**src/rtl/prod_accum_pkg.sv**
```systemverilog
// Shared types and default widths for the product accumulator.
// Pulled in by prod_accum and acc_add.
package prod_accum_pkg;

    typedef enum logic {
        ACC  = 1'b0,
        HOLD = 1'b1
    } state_t;

    localparam int ACC_W_DEF = 24;
    localparam int CNT_W_DEF = 8;

endpackage

```
**src/rtl/prod_accum_acc_add.sv**
```systemverilog
// Adds a 16-bit product into a W-bit running sum and reports the carry-out.
// Defining PROD_ACCUM_SAT_EN clamps the sum to all-ones on carry; otherwise it wraps.
module acc_add
    import prod_accum_pkg::*;
#(
    parameter int W = ACC_W_DEF
) (
    input  logic [W-1:0] a,
    input  logic [15:0]  b,
    output logic [W-1:0] sum,
    output logic         carry
);

    logic [W:0] raw;

    assign raw   = {1'b0, a} + {{(W-15){1'b0}}, b};
    assign carry = raw[W];

`ifdef PROD_ACCUM_SAT_EN
    // Once clamped, later beats keep carrying out, so the sum stays pinned at max.
    assign sum = raw[W] ? '1 : raw[W-1:0];
`else
    assign sum = raw[W-1:0];
`endif

endmodule

```
**src/rtl/prod_accum.sv**
```systemverilog
// Accumulates a stream of prod8 products into one sum/count/overflow result per group.
// Sum saturation instead of wrap is selected with PROD_ACCUM_SAT_EN (inside acc_add).
module prod_accum
    import prod_accum_pkg::*;
#(
    parameter int ACC_W = ACC_W_DEF,
    parameter int CNT_W = CNT_W_DEF
) (
    input  logic             clk,
    input  logic             rst_n,
    input  logic             in_valid,
    output logic             in_ready,
    input  logic [15:0]      in_data,
    input  logic             in_last,
    output logic             out_valid,
    input  logic             out_ready,
    output logic [ACC_W-1:0] out_sum,
    output logic [CNT_W-1:0] out_count,
    output logic             out_ovf
);

    localparam logic [CNT_W-1:0] CNT_MAX = '1;

    state_t           state;
    state_t           state_nxt;
    logic [ACC_W-1:0] sum;
    logic [ACC_W-1:0] sum_add;
    logic [CNT_W-1:0] count;
    logic             ovf;
    logic             carry;
    logic             accept;
    logic             release_res;

    assign accept      = in_valid && in_ready;
    assign release_res = out_valid && out_ready;

    acc_add #(
        .W(ACC_W)
    ) u_acc_add (
        .a    (sum),
        .b    (in_data),
        .sum  (sum_add),
        .carry(carry)
    );

    always_ff @(posedge clk or negedge rst_n) begin
        if (!rst_n) begin
            state <= ACC;
        end else begin
            state <= state_nxt;
        end
    end

    always_comb begin
        state_nxt = state;
        case (state)
            ACC:  if (accept && in_last) state_nxt = HOLD;
            HOLD: if (out_ready)         state_nxt = ACC;
        endcase
    end

    // Handshake flags depend only on the registered state.
    always_comb begin
        in_ready  = (state == ACC);
        out_valid = (state == HOLD);
    end

    // The result handshake clears the datapath so the next group starts from zero.
    always_ff @(posedge clk or negedge rst_n) begin
        if (!rst_n) begin
            sum   <= '0;
            count <= '0;
            ovf   <= 1'b0;
        end else if (release_res) begin
            sum   <= '0;
            count <= '0;
            ovf   <= 1'b0;
        end else if (accept) begin
            sum   <= sum_add;
            count <= (count == CNT_MAX) ? count : count + CNT_W'(1);
            ovf   <= ovf | carry | (count == CNT_MAX);
        end
    end

    assign out_sum   = sum;
    assign out_count = count;
    assign out_ovf   = ovf;

endmodule

```
**config.mk**
```make
export PLATFORM = asap7
export DESIGN_NAME = prod_accum
export DESIGN_NICKNAME = d
export VERILOG_FILES = /design/src/rtl/prod_accum_pkg.sv /design/src/rtl/prod_accum_acc_add.sv /design/src/rtl/prod_accum.sv
export SDC_FILE = /design/constraint.sdc
export NUM_CORES = 1
export LEC_CHECK = 0
export BUFFER_PORTS_ARGS = -buffer_cell BUFx2_ASAP7_75t_R
export CAP_MARGIN = 40
export CORE_MARGIN = 2
export CORE_UTILIZATION = 33
export CORNER = WC
export CTS_BUF_LIST = BUFx4_ASAP7_75t_R BUFx8_ASAP7_75t_R
export DETAILED_ROUTE_END_ITERATION = 8
export SETUP_SLACK_MARGIN = 5.0
export SLEW_MARGIN = 5
export SYNTH_ARGS = -nofsm -noshare
export SYNTH_HDL_FRONTEND = slang
export SYNTH_SLANG_ARGS = --single-unit
export TNS_END_PERCENT = 30
```
**constraint.sdc**
```tcl
# times in ps, capacitances in fF
create_clock -name clk -period 1375 [get_ports clk]
set_clock_uncertainty 10 [all_clocks]
set_input_delay 68.75 -clock clk [delete_from_list [all_inputs] [get_ports clk]]
set_output_delay 68.75 -clock clk [all_outputs]
set_load 1 [all_outputs]
```
[After elaboration in Yosys (flattened, before gate mapping)]
Cells that the tools add are included.
W data, S select, Z words.
Storage, ports and cells
  register bits after elaboration: 34
  input port bits: 21
  output and inout port bits: 35
  logic and storage cells: 26
Cells by class
  add/sub/neg operators: 2
  eq/ne operators: 2
  multiplexer cells: 10
  bitwise operators: 3
  reductions and logical operators: 5
Operator list (count)
  $mux W24: 2
  $add A24 B16 Y25: 1
  $mux W8: 3
  $add A8 B1 Y8 const B: 1
  $eq A8 B8 Y1 const B: 1
  $mux W1: 4
  $logic_and A1 B1 Y1: 3
  $ne A2 B2 Y1 const B: 1
  $or A1 B1 Y1: 2
  $pmux W1 S2: 1
  $reduce_and A2 Y1: 1
  $reduce_bool A2 Y1: 1
  $not A1 Y1: 1

[Logic depth before layout (Yosys ltp)]
Gate-level depths: netlist of the first run.
  word-level depth: 5
  depth in mapped cells: 10
  mapped depth without buffers: 10

[Modules after synthesis]
From an unflattened synthesis of the first run, not the netlist that was laid out.
Second synthesis, totals
  cell total of the unflattened synthesis: 344
  area total of the unflattened synthesis: 45.227 um2
By module, submodules not included
  prod_accum: times used 1, cells each 174, area an instance 24.990 um2, seq. area each 12.889 um2
  acc_add: times used 1, cells each 170, area an instance 20.237 um2, seq. area each 0.000 um2

[Least setup slack after synthesis of the first run]
No wires, ideal clock.
  path kind: register -> register
  start point: register sum[8] (netlist: out_sum[8])
  end point: register sum[18] (netlist: out_sum[18])
  setup time: 33.3 ps
  arrival time: 512.4 ps
  required time: 1331.7 ps
  setup slack: 819.3 ps
  cell stages (with the launch flop): 11
  path buffers: 2
  clock period less this slack: 555.7 ps
  cells stage by stage: DFFASRHQNx1 > INVx4 > OA211x2 > OR3x1 > OA211x2 > OR4x2 > AND3x2 > BUFx6f > AOI21x1 > OA211x2 > BUFx2
Between the ends
  longest elaborated chain between the ends: 3
Ends and longest elaborated chain
  start: declaration: RTL line prod_accum.sv:26  | logic [ACC_W-1:0] sum;
  start signal: assignment: RTL line prod_accum.sv:79  | sum <= sum_add;
  $add A24 B16 Y25: RTL line prod_accum_acc_add.sv:16  | assign raw = {1'b0, a} + {{(W-15){1'b0}}, b};
  $mux W24: RTL line prod_accum.sv:78  | end else if (accept) begin
  $mux W24: RTL line prod_accum.sv:74  | end else if (release_res) begin
Every way passes these cells. The select of a mux whose other input is x is not followed.
A chain may end at the register's enable or synchronous reset.

[Worst setup path in the final report of the first run]
  start point: register sum[1] (netlist: out_sum[1])
  end point: register ovf (netlist: out_ovf)
Between the ends
  longest elaborated chain between the ends: 5
Ends and longest elaborated chain
  $add A24 B16 Y25: RTL line prod_accum_acc_add.sv:16
  $or A1 B1 Y1 (2 in a row): RTL line prod_accum.sv:81  | ovf <= ovf | carry | (count == CNT_MAX);
  $mux W1: RTL line prod_accum.sv:78
  $mux W1: RTL line prod_accum.sv:74
  end signal: assignment: RTL line prod_accum.sv:81
  end: declaration: RTL line prod_accum.sv:29  | logic ovf;
Every way passes these cells. The select of a mux whose other input is x is not followed.

==> impl_metrics.csv, run 1 <==
group,metric,value,unit
worst_setup_path,cp-end-kind,"flip-flop",
drt,dr_total_vias,3484,
cts,htreeDepth,2,
global_routing,grt_start_max_net_pins,35,
pwr,p_int,87.07,uW
worst_setup_path,path_max_fanout,7,
place,gp_congestion,0.5709,
place,place_area,50.52,sq um
pwr,p_sw,66.02,uW
synth,syn_area,43.71,sq um
cts,clkSlewWorstSetupHoldPaths,36,ps
cts,cts_buffers,5,
global_routing,track_usage,0.05216,
drt,drt_wl_total,1045,um
synth,synth_most_common_cell,"INVx1",
worst_setup_path,crit_end,"out_ovf",
worst_setup_path,rrSetupSlack,799,ps
floorplan,die-width,15.51,um
global_routing,grt_pass1_vias,3245,
min_path,min_path_type,"primary input to flip-flop",
pwr,p_leak,509.1,nW
worst_setup_path,cp-start-kind,"flip-flop",
global_routing,grt_pass1_wl,1627,um
layout,final_cells,506,
cts,clock_sinks,34,
cts,clock_latency,83,ps
layout,nets,443,
synth,ys_async_sr_fraction,1.000,
synth,synth.area.top_cells,"DFFASRHQNx1 29%, XNOR2x2 8.8%, AO21x1 5.6%",
floorplan,std_cell_rows,42,
cts,clock-root-buffer,"BUFx4",
layout,area_growth_syn_to_layout,17.48,%
floorplan,dieArea,240.5,sq um
place,dp_cells,497,
worst_setup_path,cp.required,1422,ps
worst_setup_path,critical_path_class,"flip-flop to flip-flop",
sta,timing.fmax,1.736,GHz
synth,synth_largest_area_cell,"DFFASRHQNx1",
synth,yosysUniqueCellTypes,43,
worst_setup_path,crit_arrival,623,ps
sta,final.setup.tns,0,ps
worst_setup_path,ff2ff_path_depth,9,
run,cap_violations,0,
drt,postRouteAntennaNets,0,
drt,dr.pass1.iters,3,
synth,ys.warnings.count,1,
synth,synth.avg_cell_area,0.1289,sq um
global_routing,grt-ovfl-total,0,
sta,rsz0062_at_grt,"no",
cts,cts_tree,"built",
worst_setup_path,crit_start,"out_sum[1]",
cts,clockBufferDepth,2,
synth,ys_seq_elements,34,
cts,cts_resized,0,
sta,final.period_utilization,0.4190,
sta,slew_headroom,0.2264,
drt,drt-vias-per-instance,6.885,
pwr,pwr-share-comb,0.654,
place,io_buffers,55,
pwr,cellPowerDensity,2991,nW/um^2
sta,hold_viol_final,0,
sta,final_max_slew_viol_count,0,
floorplan,core-area,129.8,sq um
worst_setup_path,r2r_start,"out_sum[1]",
synth,synth_top_area_frac,0.2949,
worst_setup_path,r2r-end,"out_ovf",
sta,setup_viol,0,
pwr,pwr-share-seq,0.247,
layout,antennaDiodeCount,0,
layout,design_area,51.35,sq um
synth,seq_area_frac_synth,0.2949,
drt,drt_iter0_drc,100,
cts,cts_setup_buffers,0,
pwr,irDropWorstVdd,0.6747,mV
synth,synthTopCellsByCount,"35 x INVx1, 34 x DFFASRHQNx1, 28 x AO21x1, 26 x AND2x2, 24 x XNOR2x2",
drt,drc_errors,0,
synth,postSynthCellCount,339,
floorplan,start_util,0.3367,
run_status,status,"finished clean",
pwr,p_clk_frac,0.099,
layout,drive_gt1_frac,0.4313,
sta,post-route-min-period,576.2,ps
synth,ys.flop_type,"DFFASRHQNx1",
place,hpwl,811.4,um
floorplan,die_h,15.51,um
floorplan,ioPinCount,56,
pwr,swShare,0.4298,
drt,post_drt_wl_per_cell,2.065,um
sta,max_slew.worst_pin.slew,247.5,ps
==> flip-flops by register name, indices dropped and copies added (netlist names) <==
register	cells
out_valid	1
out_count	8
out_sum	24
out_ovf	1
==> metrics by stage <==
step                      setup WS (ps)  hold slack (ps)  total power [mW]  utilization
after detailed placement          796.0            75.76            0.1389       0.3892
after floorplan                   819.3            30.50            0.1217            -
after global placement            807.4            73.75            0.1382       0.3892
final                             798.8            16.46            0.1536       0.3956
after global routing              769.2            11.63            0.1609       0.3956
after CTS                         794.8           0.9302            0.1543       0.3950
==> how the worst min path moves through the flow <==
| stage | start | endpoint | slack (ps) | cells after the start |
|---|---|---|---|---|
| after global placement | out_sum[1] | out_sum[1] | 74 | 1 |
| after global routing | in_valid | out_sum[5] | 12 | 2 |
| after detailed placement | out_sum[1] | out_sum[1] | 76 | 1 |
| after CTS | in_last | out_valid | 0.9 | 2 |
| after floorplan | rst_n | out_count[0] | 31 | 0 |
| final | in_valid | out_sum[7] | 16 | 2 |
==> cells in the final DEF, fill, tap and decap left out, types with 2 or more instances in the layout <==
| cell | synthesis | routed |
|---|---|---|
| AND2x2 | 26 | 26 |
| AND3x1 | 17 | 17 |
| AND4x1 | 3 | 3 |
| AND5x1 | 2 | 2 |
| AO21x1 | 28 | 28 |
| AO221x1 | 2 | 2 |
| AO22x1 | 6 | 6 |
| AO32x1 | 4 | 4 |
| AO33x2 | 2 | 2 |
| AOI21x1 | 7 | 7 |
| AOI22x1 | 2 | 2 |
| BUFx2 | 14 | 57 |
| BUFx4 | 0 | 5 |
| DFFASRHQNx1 | 34 | 34 |
| INVx1 | 35 | 35 |
| INVx2 | 8 | 8 |
| INVx3 | 2 | 4 |
| MAJx2 | 8 | 8 |
| NAND2x1 | 16 | 16 |
| NAND3x1 | 2 | 2 |
| NOR2x1 | 4 | 4 |
| OA211x2 | 14 | 14 |
| OA21x2 | 9 | 9 |
| OA22x2 | 3 | 3 |
| OA31x2 | 5 | 5 |
| OAI21x1 | 16 | 16 |
| OR2x2 | 9 | 9 |
| OR3x1 | 14 | 14 |
| OR4x1 | 8 | 8 |
| TIEHIx1 | 1 | 34 |
| XNOR2x2 | 24 | 24 |
| XOR2x2 | 2 | 2 |
==> kinds of logic (layout without fill, tap and decap cells) <==
| logic type | Yosys count | after routing | synth area share |
|---|---|---|---|
| and+or+nand+nor | 105 | 105 | 0.2218 |
| other | 1 | 34 | 0.001001 |
| DFF | 34 | 34 | 0.2949 |
| AOI/OAI and AO/OA | 103 | 103 | 0.2805 |
| xor gates and xnor gates | 26 | 26 | 0.09540 |
| adders and majority gates | 9 | 9 | 0.02869 |
| buffers and inverters | 61 | 111 | 0.07772 |
==> power by group through the flow <==
stage               clock, mW  combinational, mW  sequential (mW)
floorplan                   0             0.0844           0.0373
global placement            0             0.0999           0.0383
detailed placement          0              0.100           0.0384
CTS                    0.0155              0.101           0.0380
global route           0.0166              0.106           0.0386
finish                 0.0152              0.101           0.0379
==> cell type report <==
class                      count  area [sq um]
timing repair buffer          57         4.155
inverter                      46         2.231
clock inverter                 3        0.2479
fill                         697         78.47
tie                           34         1.487
tap                           84         2.449
sequential                    34         12.89
clock buffer                   5        0.5103
multi-input combinational    243         27.38
==> timing repair <==
item / 4_1_cts / 5_1_grt
hold buffers: 0 / 1
endpoints found under the setup margin: 0 / 0
hold endpoints to repair: 0 / 1
==> worst max-delay path, cell delays in order, from the launching register on <==
cell         delay (ps)
DFFASRHQNx1         103
INVx1                44
FAx1                 54
MAJx2                58
MAJx2                45
OA21x2               49
OAI21x1              47
AOI21x1              57
OR3x1                60
NAND2x1              21
==> metal layers <==
metal / wire length, um / vias up / GRT usage
M7: 0 / - / 0
M6: 0 / 0 / 0
M5: 41 / 0 / 0.01941
M4: 104 / 32 / 0.02300
M3: 490 / 205 / 0.09897
M2: 408 / 1931 / 0.1136
M1: - / 1316 / -
Note: power is estimated with default switching activity, not from simulation.
==> run 2: changes to the inputs <==
- ABC_AREA: not set -> 1
- clock period: 1375 -> 545 ps (I/O delays scaled with it)
==> impl_metrics.csv, run 2 <==
group,metric,value,unit
floorplan,dieArea,254.6,sq um
synth,seq_area_frac_synth,0.2732,
worst_setup_path,critical_path_class,"flip-flop to flip-flop",
pwr,irDropWorstVdd,1.831,mV
sta,slew_headroom,0.2340,
drt,drt_iter0_drc,56,
sta,timing.fmax,2.034,GHz
worst_setup_path,cp-end-kind,"flip-flop",
synth,synth_largest_area_cell,"DFFASRHQNx1",
cts,clkSlewWorstSetupHoldPaths,36,ps
global_routing,grt-ovfl-total,0,
layout,antennaDiodeCount,0,
drt,dr_total_vias,3516,
synth,synth.avg_cell_area,0.1245,sq um
synth,ys_async_sr_fraction,1.000,
synth,postSynthCellCount,379,
min_path,min_path_type,"primary input to async pin",
layout,final_cell_mix,"65 x BUFx2, 43 x INVx1, 43 x NAND2x1",
global_routing,grt_start_max_net_pins,35,
run_status,status,"finished clean",
layout,final_core_util,0.4055,
synth,ys.warnings.count,1,
floorplan,start_util,0.3421,
sta,post-route-min-period,491.6,ps
layout,area_growth_syn_to_layout,18.54,%
cts,cts_tree,"built",
synth,yosysUniqueCellTypes,36,
place,gp_congestion,0.5521,
sta,hold_viol_final,0,
layout,largest_register_ffs,24,
layout,nets,496,
global_routing,grt_pass1_vias,3336,
drt,drt_wl_total,1050,um
pwr,cellPowerDensity,6822,nW/um^2
drt,drc_errors,0,
cts,clock_sinks,34,
pwr,p_leak,572.0,nW
pwr,p_total,381.5,uW
layout,drive_gt1_frac,0.3600,
cts,clock_latency,83,ps
global_routing,track_usage,0.05236,
synth,ys_seq_elements,34,
drt,drt-vias-per-instance,6.267,
sta,final.period_utilization,0.9021,
place,hpwl,868.3,um
worst_setup_path,cp-start-kind,"flip-flop",
drt,postRouteAntennaNets,0,
run,cap_violations,0,
layout,layout_commonest_cell,"BUFx2",
place,io_buffers,55,
floorplan,std_cell_rows,43,
cts,cts_resized,0,
cts,htreeDepth,2,
worst_setup_path,crit_arrival,537,ps
floorplan,ioPinCount,56,
worst_setup_path,cp.required,590,ps
sta,final.setup.tns,0,ps
floorplan,die_h,15.96,um
floorplan,die-width,15.96,um
synth,synthTopCellsByCount,"43 x INVx1, 43 x NAND2x1, 36 x AOI21x1, 35 x OAI21x1, 34 x DFFASRHQNx1",
sta,final_max_slew_viol_count,0,
cts,cts_buffers,5,
worst_setup_path,crit_start,"out_sum[0]",
cts,clock-root-buffer,"BUFx4",
synth,syn_area,47.18,sq um
drt,post_drt_wl_per_cell,1.872,um
worst_setup_path,path_max_fanout,4,
cts,cts_setup_buffers,0,
synth,synth.area.top_cells,"DFFASRHQNx1 27%, AOI21x1 8.9%, OAI21x1 8.7%",
floorplan,core-area,137.9,sq um
global_routing,grt_pass1_wl,1691,um
worst_setup_path,r2r_start,"out_sum[0]",
drt,dr.pass1.iters,2,
cts,clockBufferDepth,2,
sta,rsz0062_at_grt,"no",
synth,ys.flop_type,"DFFASRHQNx1",
cts,hold_buffers,7,
sta,setup_viol,0,
sta,max_slew.worst_pin.slew,245.1,ps
synth,synth_top_area_frac,0.2732,
[run 2: changes by cell type in the layout (fill, tap and decap cells not counted), moves of 9 or more]
cell	change
XNOR2x2	-15
AOI21x1	+29
XOR2x2	+15
OAI21x1	+19
AND3x1	-13
NOR2x1	+29
NAND2x1	+27
AND2x2	-9
OA211x2	-14
AO21x1	-18
OR3x1	-10
NOR2x2	+12
INVx2	+18
[run 2: cell type report]
class                      instances  area [sq um]
clock buffer                       6        0.6853
clock inverter                     2        0.1458
fill                             739         82.00
inverter                          70         3.485
multi-input combinational        264         29.99
sequential                        34         12.89
tap                               86         2.508
tie                               34         1.487
timing repair buffer              65         4.739
[run 2: power breakdown]
part / switching, mW / total (mW) / internal [mW] / leakage, nW
Clock: 0.0222 / 0.0411 / 0.0189 / 13.7
Combinational: 0.146 / 0.253 / 0.107 / 489
Sequential: 0.0189 / 0.0876 / 0.0687 / 69.2
[run 2: worst max-delay path, cell delays in order (launching register included)]
cell,delay [ps]
DFFASRHQNx1,97
INVx2,26
NAND2x1,25
INVx1,25
FAx1,28
INVx1,31
NAND3x1,31
AO21x1,43
NAND2x1,47
NAND2x2,28
AOI21x1,26
NAND2x1,24
NAND2x2,23
[run 2: per-stage QoR]
stage,std cells,worst slack (ps),cell area [sq um],hold WS (ps)
2_1_floorplan,412,83.34,48.62,-11.00
3_3_place_gp,546,68.04,54.59,67.48
3_5_place_dp,546,57.92,54.59,68.37
4_1_cts,561,50.31,55.93,3.874
5_1_grt,561,23.62,55.93,3.901
6_report,561,53.37,55.93,4.304
[run 2: cell families (layout without fill, tap and decap cells)]
| logic type | Yosys count | after routing | share of synthesized area |
|---|---|---|---|
| AOI/OAI and AO/OA | 100 | 100 | 0.2451 |
| xor gates and xnor gates | 27 | 27 | 0.09209 |
| adders and majority gates | 1 | 1 | 0.004326 |
| buffers and inverters | 80 | 143 | 0.09023 |
| DFF | 34 | 34 | 0.2732 |
| other | 1 | 34 | 0.0009271 |
| and+or+nand+nor | 136 | 136 | 0.2942 |
[run 2: worst paths after layout]
path,end,slack [ps],depth (start not counted)
worst max-delay path,out_sum[20],53,12
worst min-delay path,out_count[0],4,2
worst max register to register,out_sum[20],53,12
worst min register to register,out_count[6],73,1
max in group asynchronous,out_sum[9],470,2
min in group clk,out_sum[3],8,3
[run 2: per-layer routing]
metal	global-route usage	up-vias	wire length (um)
M1	-	1356	-
M2	0.1174	1976	420
M3	0.1017	146	497
M4	0.02219	38	89
M5	0.01382	0	42
M6	0	0	0
M7	0	-	0
